==> src/rtl/simpson_pkg.sv <==
// Shared encodings for the Simpson's-rule parameter entry controller.
package simpson_pkg;

    localparam int W_DEF  = 8;
    localparam int NW_DEF = 8;

    localparam logic [2:0] EDIT_A = 3'd0;
    localparam logic [2:0] EDIT_B = 3'd1;
    localparam logic [2:0] EDIT_N = 3'd2;
    localparam logic [2:0] REQ    = 3'd3;
    localparam logic [2:0] WAIT   = 3'd4;

    localparam logic [1:0] FIELD_A    = 2'd0;
    localparam logic [1:0] FIELD_B    = 2'd1;
    localparam logic [1:0] FIELD_N    = 2'd2;
    localparam logic [1:0] FIELD_NONE = 2'd3;

    function automatic logic [1:0] field_of(input logic [2:0] st);
        case (st)
            EDIT_A:  return FIELD_A;
            EDIT_B:  return FIELD_B;
            EDIT_N:  return FIELD_N;
            default: return FIELD_NONE;
        endcase
    endfunction

endpackage

==> src/rtl/sat_updown_reg.sv <==
// Saturating up/down register; steps by STEP on a single-sided click and clamps to [MIN, MAX].
module sat_updown_reg #(
    parameter int WIDTH   = 8,
    parameter bit SIGNED  = 1'b1,
    parameter int STEP    = 1,
    parameter int MIN     = 0,
    parameter int MAX     = 255,
    parameter int RST_VAL = 0
) (
    input  logic             clk,
    input  logic             rst_n,
    input  logic             inc,
    input  logic             dec,
    input  logic             en,
    output logic [WIDTH-1:0] q
);

    // Two guard bits: enough headroom for signed overflow and for unsigned values near 2**WIDTH.
    localparam int XW = WIDTH + 2;
    localparam logic signed [XW-1:0] STEP_X = STEP[XW-1:0];
    localparam logic signed [XW-1:0] MIN_X  = MIN[XW-1:0];
    localparam logic signed [XW-1:0] MAX_X  = MAX[XW-1:0];

    logic signed [XW-1:0] q_x;
    logic signed [XW-1:0] sum_x;

    always_comb begin
        q_x = SIGNED ? {{2{q[WIDTH-1]}}, q} : {2'b00, q};
        sum_x = q_x;
        if (inc && !dec) begin
            sum_x = q_x + STEP_X;
        end else if (dec && !inc) begin
            sum_x = q_x - STEP_X;
        end
        if (sum_x > MAX_X) begin
            sum_x = MAX_X;
        end else if (sum_x < MIN_X) begin
            sum_x = MIN_X;
        end
    end

    always_ff @(posedge clk or negedge rst_n) begin
        if (!rst_n) begin
            q <= RST_VAL[WIDTH-1:0];
        end else if (en) begin
            q <= sum_x[WIDTH-1:0];
        end
    end

endmodule

==> src/rtl/param_entry_fsm.sv <==
// Button-driven editor for integration bounds A/B and interval count N, with a start handshake to the core.
//  state  | meaning
//  EDIT_A | clicks adjust lower bound A
//  EDIT_B | clicks adjust upper bound B
//  EDIT_N | clicks adjust interval count N; next confirms
//  REQ    | parameters offered, waiting for start_ready
//  WAIT   | core running, waiting for calc_done
module param_entry_fsm
    import simpson_pkg::*;
#(
    parameter int W         = W_DEF,
    parameter int NW        = NW_DEF,
    parameter int N_MAX     = 254,
    parameter int B_DEFAULT = 1,
    parameter int STEP      = 1
) (
    input  logic          clk,
    input  logic          rst_n,
    input  logic          up_p,
    input  logic          down_p,
    input  logic          next_p,
    input  logic          start_ready,
    input  logic          calc_done,
    output logic [W-1:0]  a_out,
    output logic [W-1:0]  b_out,
    output logic [NW-1:0] n_out,
    output logic [1:0]    field_sel,
    output logic          start_valid,
    output logic          busy,
    output logic          err
);

    logic [2:0] state;
    logic [2:0] state_nxt;
    logic       a_lt_b;
    logic       editing;

    assign a_lt_b  = $signed(a_out) < $signed(b_out);
    assign editing = (state == EDIT_A) || (state == EDIT_B) || (state == EDIT_N);

    always_comb begin
        state_nxt = state;
        case (state)
            EDIT_A:  if (next_p) state_nxt = EDIT_B;
            EDIT_B:  if (next_p) state_nxt = EDIT_N;
            EDIT_N:  if (next_p) state_nxt = a_lt_b ? REQ : EDIT_A;
            REQ:     if (start_ready) state_nxt = WAIT;
            WAIT:    if (calc_done) state_nxt = EDIT_A;
            default: state_nxt = EDIT_A;
        endcase
    end

    // Outputs are registered from the next state so they line up with the state register.
    always_ff @(posedge clk or negedge rst_n) begin
        if (!rst_n) begin
            state       <= EDIT_A;
            field_sel   <= FIELD_A;
            start_valid <= 1'b0;
            busy        <= 1'b0;
            err         <= 1'b0;
        end else begin
            state       <= state_nxt;
            field_sel   <= field_of(state_nxt);
            start_valid <= (state_nxt == REQ);
            busy        <= (state_nxt == REQ) || (state_nxt == WAIT);
            if (state == EDIT_N && next_p) begin
                err <= !a_lt_b;
            end else if (editing && !next_p && (up_p || down_p)) begin
                err <= 1'b0;
            end
        end
    end

    sat_updown_reg #(
        .WIDTH(W), .SIGNED(1'b1), .STEP(STEP),
        .MIN(-(2 ** (W - 1))), .MAX(2 ** (W - 1) - 1), .RST_VAL(0)
    ) u_a (
        .clk(clk), .rst_n(rst_n), .inc(up_p), .dec(down_p),
        .en((state == EDIT_A) && !next_p), .q(a_out)
    );

    sat_updown_reg #(
        .WIDTH(W), .SIGNED(1'b1), .STEP(STEP),
        .MIN(-(2 ** (W - 1))), .MAX(2 ** (W - 1) - 1), .RST_VAL(B_DEFAULT)
    ) u_b (
        .clk(clk), .rst_n(rst_n), .inc(up_p), .dec(down_p),
        .en((state == EDIT_B) && !next_p), .q(b_out)
    );

    sat_updown_reg #(
        .WIDTH(NW), .SIGNED(1'b0), .STEP(2),
        .MIN(2), .MAX(N_MAX), .RST_VAL(2)
    ) u_n (
        .clk(clk), .rst_n(rst_n), .inc(up_p), .dec(down_p),
        .en((state == EDIT_N) && !next_p), .q(n_out)
    );

endmodule
==> config.mk <==
export PLATFORM = asap7
export DESIGN_NAME = param_entry_fsm
export DESIGN_NICKNAME = d
export VERILOG_FILES = /design/src/rtl/simpson_pkg.sv /design/src/rtl/sat_updown_reg.sv /design/src/rtl/param_entry_fsm.sv
export SDC_FILE = /design/constraint.sdc
export NUM_CORES = 1
export LEC_CHECK = 0
export BUFFER_PORTS_ARGS = -buffer_cell BUFx2_ASAP7_75t_R
export CAP_MARGIN = 20
export CORE_ASPECT_RATIO = 2
export CORE_MARGIN = 1.5
export CORE_UTILIZATION = 59
export CORNER = BC
export CTS_BUF_LIST = BUFx16f_ASAP7_75t_R
export DETAILED_ROUTE_END_ITERATION = 12
export PLACE_DENSITY_LB_ADDON = 0.1
export SLEW_MARGIN = 10
export SYNTH_ARGS = -nofsm -noshare
export SYNTH_HDL_FRONTEND = slang
export SYNTH_SLANG_ARGS = --single-unit
==> constraint.sdc <==
# times in ps, capacitances in fF
create_clock -name clk -period 276 [get_ports clk]
set_input_delay 13.8 -clock clk [delete_from_list [all_inputs] [get_ports clk]]
set_output_delay 13.8 -clock clk [all_outputs]
set_load 3 [all_outputs]
==> flow_metrics.tcl, run 1 <==
set metrics [dict create \
    clock_sinks 31 \
    multiInputGateArea_um2 20.6 \
    cp_max_fo 8 \
    synthCells 289 \
    endpoint "u_n.q[1]" \
    crit_arrival_ps 241 \
    max_slew_margin_pct 65.0 \
    grt_overflow 0 \
    wl_um 833 \
    n_antenna_cell 0 \
    fin_skew_ps 1.94 \
    yosysWarnings 1 \
    clockRootBuffer "BUFx16f" \
    clk_latency_ps 32 \
    final_nets 351 \
    cts_buffers 5 \
    fp.dieH_um 14.0 \
    cts_buffer_depth 2 \
    drt_iter0_drc 71 \
    antenna_left 0 \
    via_count 2884 \
    yosysUniqueCellTypes 39 \
    tightest_slew_ps 112 \
    vias_per_cell 6.79 \
    fmax_mhz 4480 \
    highest_layer "M5" \
    h-tree-depth 2 \
    crit_required_ps 294 \
    switching_share_pct 41.8 \
    die_w_um 8.52 \
    core_area_um2 58.9 \
    area_growth_pct 18.2 \
    period_share_pct 80.9 \
    synth_ff_type "DFFASRHQNx1" \
    yosys.area.top_type "DFFASRHQNx1" \
    cts.reportedPaths.clkPinSlew_ps 8 \
    hp-class "input pin to async pin" \
    dr.pass1.iters 4 \
    critPathLaunchType "flop" \
    async_flop_share_pct 100 \
    setup_viol 0 \
    setup_tns_ps 0 \
    irDropWorstVdd_v 0.0173 \
    syn_area_per_cell_um2 0.124 \
    internal_power_mw 0.682 \
    combPwrFrac_pct 49.0 \
    rrSetupSlack_ps 53 \
    grt_usage_pct 8.79 \
    cts_resized 0 \
    slew_viol_final 0 \
    finalCriticalPeriod_ps 223 \
    crit_type "flop to flop" \
    syn-cell-area_um2 35.9 \
    p_per_area_nw_per_um2 27600 \
    synth_most_common_cell "INVx1" \
    cp-end-kind "flop" \
    yosysSeqAreaShare_pct 32.7 \
    ys_ff_latch 31 \
    dieArea_um2 120 \
    status "complete, but fails checks" \
    regArea_um2 11.8 \
    synthTopCellsByCount "36 x INVx1, 31 x DFFASRHQNx1, 27 x AO21x1" \
    fillers 349 \
    drc 0 \
    synth_top_area_share_pct 32.7 \
    postCtsSetupBuffers 0 \
    power_frac_clock_pct 21.2 \
    drive_above_1_share_pct 28.7 \
    violations "hold timing" \
    wl_m2_um 238 \
    grt_pass1_wl_um 1320 \
    crit_start "u_n.q[3]" \
    start_util_pct 61.0 \
    hold_ws_ps -1.71 \
    power_frac_seq_pct 29.8 \
    ioPinCount 36 \
    wl_per_cell_um 1.96 \
    io_buffers 34 \
    grt_max_degree 32 \
    m4_length_um 64 \
    rsz0062_at_grt "false" \
    reg2reg_depth 6 \
    synth_area_leaders "DFFASRHQNx1 33%, AO21x1 6.6%, INVx1 4.4%" \
    rows 40 \
    place.gp.congestion 0.602 \
    place_hpwl_um 656 \
    grt_pass1_vias 2790 \
    cts_tree "built" \
    p_leak_nw 24.2 \
    dr_wl_m3_um 487 \
    r2r_end "u_n.q[1]" \
    cap_violations 0 \
    hold_viol 6 \
    switching_power_mw 0.491 \
    r2r-start "u_n.q[3]" \
    power_mw 1.17 \
]
cell type report:
class	instances	share of cell area [%]
well taps	80	5.49
clock inverters	3	0.446
clock buffers	5	3.78
flip-flops and latches	31	27.7
inverters	41	4.43
repair buffers	37	6.42
tie cells	32	3.30
multi-input cells	196	48.5
sequential cells by signal, summed over array words and instances, names as in the netlist:
register and count:
busy 1, err 1, field_sel 2, start_valid 1, state 3, u_a.q 8, u_b.q 8, u_n.q 7
metrics by stage:
stage	utilization, %	cell area [um2]	cells	hold slack, ps	setup slack, ps
2_1_floorplan	-	37.2	319	-12.0	67.8
3_3_place_gp	68.9	40.6	416	31.6	57.4
3_5_place_dp	68.9	40.6	416	31.2	56.2
4_1_cts	72.1	42.5	425	0.450	54.3
5_1_grt	72.1	42.5	425	0.810	46.6
6_report	72.1	42.5	425	-1.71	52.7
power by group through the flow:
stage          clock, mW  sequential [mW]  combinational, mW
6_report           0.249            0.349              0.575
3_5_place_dp           0            0.350              0.571
3_3_place_gp           0            0.348              0.570
4_1_cts            0.250            0.348              0.575
5_1_grt            0.256            0.354              0.600
2_1_floorplan          0            0.298              0.531
worst min path at each step:
| stage | start | to | slack (ps) | cells past startpoint |
|---|---|---|---|---|
| detailed placement | start_ready | state[2] | 31 | 2 |
| global placement | start_ready | state[2] | 32 | 2 |
| finish | rst_n | u_a.q[0] | -2 | 1 |
| global route | rst_n | u_a.q[2] | 0.8 | 1 |
| CTS | rst_n | u_a.q[2] | 0.4 | 1 |
| floorplan | rst_n | u_b.q[0] | -12 | 0 |
cell families after synthesis:
logic type | count (synthesis) | synth area share, %
buffers and inverters | 60 | 9.74
flip-flops | 31 | 32.7
other | 2 | 0.244
AO/OA/AOI/OAI | 81 | 24.9
XOR/XNOR | 9 | 4.06
adder cells (fa/ha/maj) | 1 | 0.365
AND/OR/NAND/NOR | 105 | 28.0
critical path: stages (launching register included):
cell and delay [ps]:
DFFASRHQNx1 62, AND4x1 36, AND3x2 28, AO21x1 17
XNOR2x2 22, AND4x1 21, OA31x2 20
layout by cell type (no fill, tap or decap), types with 5 or more instances in the layout:
master,n
NOR2x1,13
INVx1,36
XNOR2x2,5
OA211x2,5
BUFx16f,5
AOI21x1,9
BUFx2,35
OR4x1,8
TIEHIx1,31
AOI22x1,5
AND4x1,12
AND2x2,12
OR3x1,12
AO32x1,5
AND3x1,16
AND5x1,6
AO221x1,5
OR2x2,7
AO21x1,27
INVx2,6
OA21x2,11
DFFASRHQNx1,31
OAI21x1,9
NAND2x1,12
per-layer routing:
metal | GRT usage [%] | vias to the layer above
M1 | - | 1098
M2 | 15.1 | 1585
M3 | 20.8 | 170
M4 | 2.10 | 31
M5 | 3.86 | 0
M6 | 0 | 0
M7 | 0 | -
timing repair:
action	in CTS	in global routing
endpoints found under the setup margin	0	0
endpoints found under the hold margin	1	0
hold buffers	1	0
No activity file was read; power rests on OpenSTA's default activity.
==> run 2, diff against run 1 <==
==> constraint.sdc (replaced) <==
# times in ps, capacitances in fF
create_clock -name clk -period 210 [get_ports clk]
set_input_delay 10.5 -clock clk [delete_from_list [all_inputs] [get_ports clk]]
set_output_delay 10.5 -clock clk [all_outputs]
set_load 3 [all_outputs]
==> run 2 against run 1 <==
Against the previous run:
- the run now ends clean
- register-to-register slack lost 51 ps
- first-iteration DRC count is 15% lower
- clock power rose by 34%
- design area rose by 7.1%
- die area is the same
- critical path type unchanged
==> flow_metrics.tcl, run 2 (synthesized netlist as in run 1, its figures left out) <==
set metrics [dict create \
    status "finished clean" \
    top_regs "u_a.q: 8 flops, u_b.q: 8 flops, u_n.q: 7 flops" \
    fin_skew_ps 2.00 \
    grt_pass1_wl_um 1370 \
    cap_violations 0 \
    clockRootBuffer "BUFx16f" \
    finalCriticalPeriod_ps 208 \
    setup_viol 0 \
    grt_usage_pct 9.02 \
    drt_iter0_drc 60 \
    cts_tree "built" \
    io_buffers 34 \
    cts.reportedPaths.clkPinSlew_ps 8 \
    core_area_um2 58.9 \
    cts_buffers 5 \
    die_w_um 8.52 \
    final_cell_mix "36 x INVx1, 36 x BUFx2, 32 x BUFx3, 31 x DFFASRHQNx1, 31 x TIEHIx1" \
    cts_resized 0 \
    h-tree-depth 2 \
    drc 0 \
    p_per_area_nw_per_um2 36300 \
    wl_um 854 \
    cp-end-kind "flop" \
    crit_required_ps 227 \
    place.gp.congestion 0.596 \
    n_antenna_cell 0 \
    antenna_left 0 \
    multiInputGateArea_um2 20.6 \
    grt_overflow 0 \
    hp-class "input pin to flop" \
    dr.pass1.iters 4 \
    rsz0062_at_grt "true" \
    tightest_slew_ps 105 \
    hold_ws_ps 2.42 \
    clk_latency_ps 32 \
    place_ws_ps -0.247 \
    crit_arrival_ps 225 \
    grt_pass1_vias 2926 \
    fp.dieH_um 14.0 \
    finalNonFillerCells 458 \
    via_count 3069 \
    start_util_pct 61.0 \
    max_slew_margin_pct 67.3 \
    fmax_mhz 4800 \
    grt_max_degree 32 \
    place_hpwl_um 695 \
    irDropWorstVdd_v 0.0191 \
    hold_viol 0 \
    ioPinCount 36 \
    p_leak_nw 27.3 \
    regArea_um2 11.8 \
    dieArea_um2 120 \
    crit_type "flop to flop" \
    critPathLaunchType "flop" \
    placed_cells 445 \
    clock_sinks 31 \
    cts_buffer_depth 2 \
    cp_max_fo 6 \
    final_nets 384 \
    wl_per_cell_um 1.86 \
    slew_viol_final 0 \
    rows 40 \
    period_share_pct 99.2 \
    drive_above_1_share_pct 34.9 \
    vias_per_cell 6.70 \
    area_growth_pct 26.7 \
    fin_ws_ps 1.60 \
    fillers 339 \
]
-- run 2: cell types whose count changed in the layout (fill, tap and decap cells not counted) --
| cell | change |
|---|---|
| BUFx6f | +2 |
| BUFx3 | +30 |
| INVx4 | +2 |
| INVx3 | -1 |
| INVx2 | -1 |
| BUFx2 | +1 |
-- run 2: through the flow --
stage	area (um2)	utilization (%)	setup TNS, ps	total power, mW
4_1_cts	45.3	77.0	0	1.65
5_1_grt	45.5	77.3	-0.657	1.70
6_report	45.5	77.3	0	1.65
2_1_floorplan	37.2	-	0	1.09
3_3_place_gp	43.3	73.4	0	1.30
3_5_place_dp	43.3	73.4	-0.247	1.31
-- run 2: path summary, 6_finish.rpt --
check	startpoint	to	slack, ps	depth (start not counted)
min in group asynchronous	rst_n	u_a.q[4]	6	2
hold reg to reg	err	err	50	3
hold / removal	next_p	err	2	3
setup / recovery	u_n.q[3]	u_n.q[1]	2	7
setup reg to reg	u_n.q[3]	u_n.q[1]	2	7
max in group asynchronous	rst_n	u_n.q[1]	155	2
-- run 2: cell type report --
class                      count  share of cell area (%)
multi-input combinational    196                    45.2
tap                           80                    5.13
clock buffer                   5                    3.52
sequential                    31                    25.8
clock inverter                 3                   0.513
tie                           32                    3.08
timing repair buffer          70                    12.6
inverter                      41                    4.13
-- run 2: metal layers --
layer / track usage (%) / wire (um) / vias to the layer above
M1: - / - / 1164
M2: 15.7 / 235 / 1634
M3: 21.5 / 504 / 228
M4: 2.21 / 76 / 43
M5: 3.42 / 38 / 0
M6: 0 / 0 / 0
M7: 0 / 0 / -
-- run 2: worst max-delay path: stages, from the launching register on --
cell         delay, ps
DFFASRHQNx1         49
BUFx6f              21
NOR3x1              13
AND4x1              28
AO21x2              21
XNOR2x1             16
AND4x1              24
OA31x2              20
-- run 2: power breakdown --
group          total, mW  leakage [nW]  switching [mW]  internal, mW
logic              0.915          21.9           0.481         0.434
registers          0.404          3.60          0.0800         0.324
clock network      0.334          1.79           0.110         0.223
total               1.65          27.3           0.671         0.981
-- run 2: timing repair --
item / 4_1_cts / 5_1_grt
setup endpoints to repair: 1 / 2
setup buffers: 1 / 2
hold buffers: 2 / 0
hold endpoints to repair: 13 / 0
pin swaps: 0 / 2
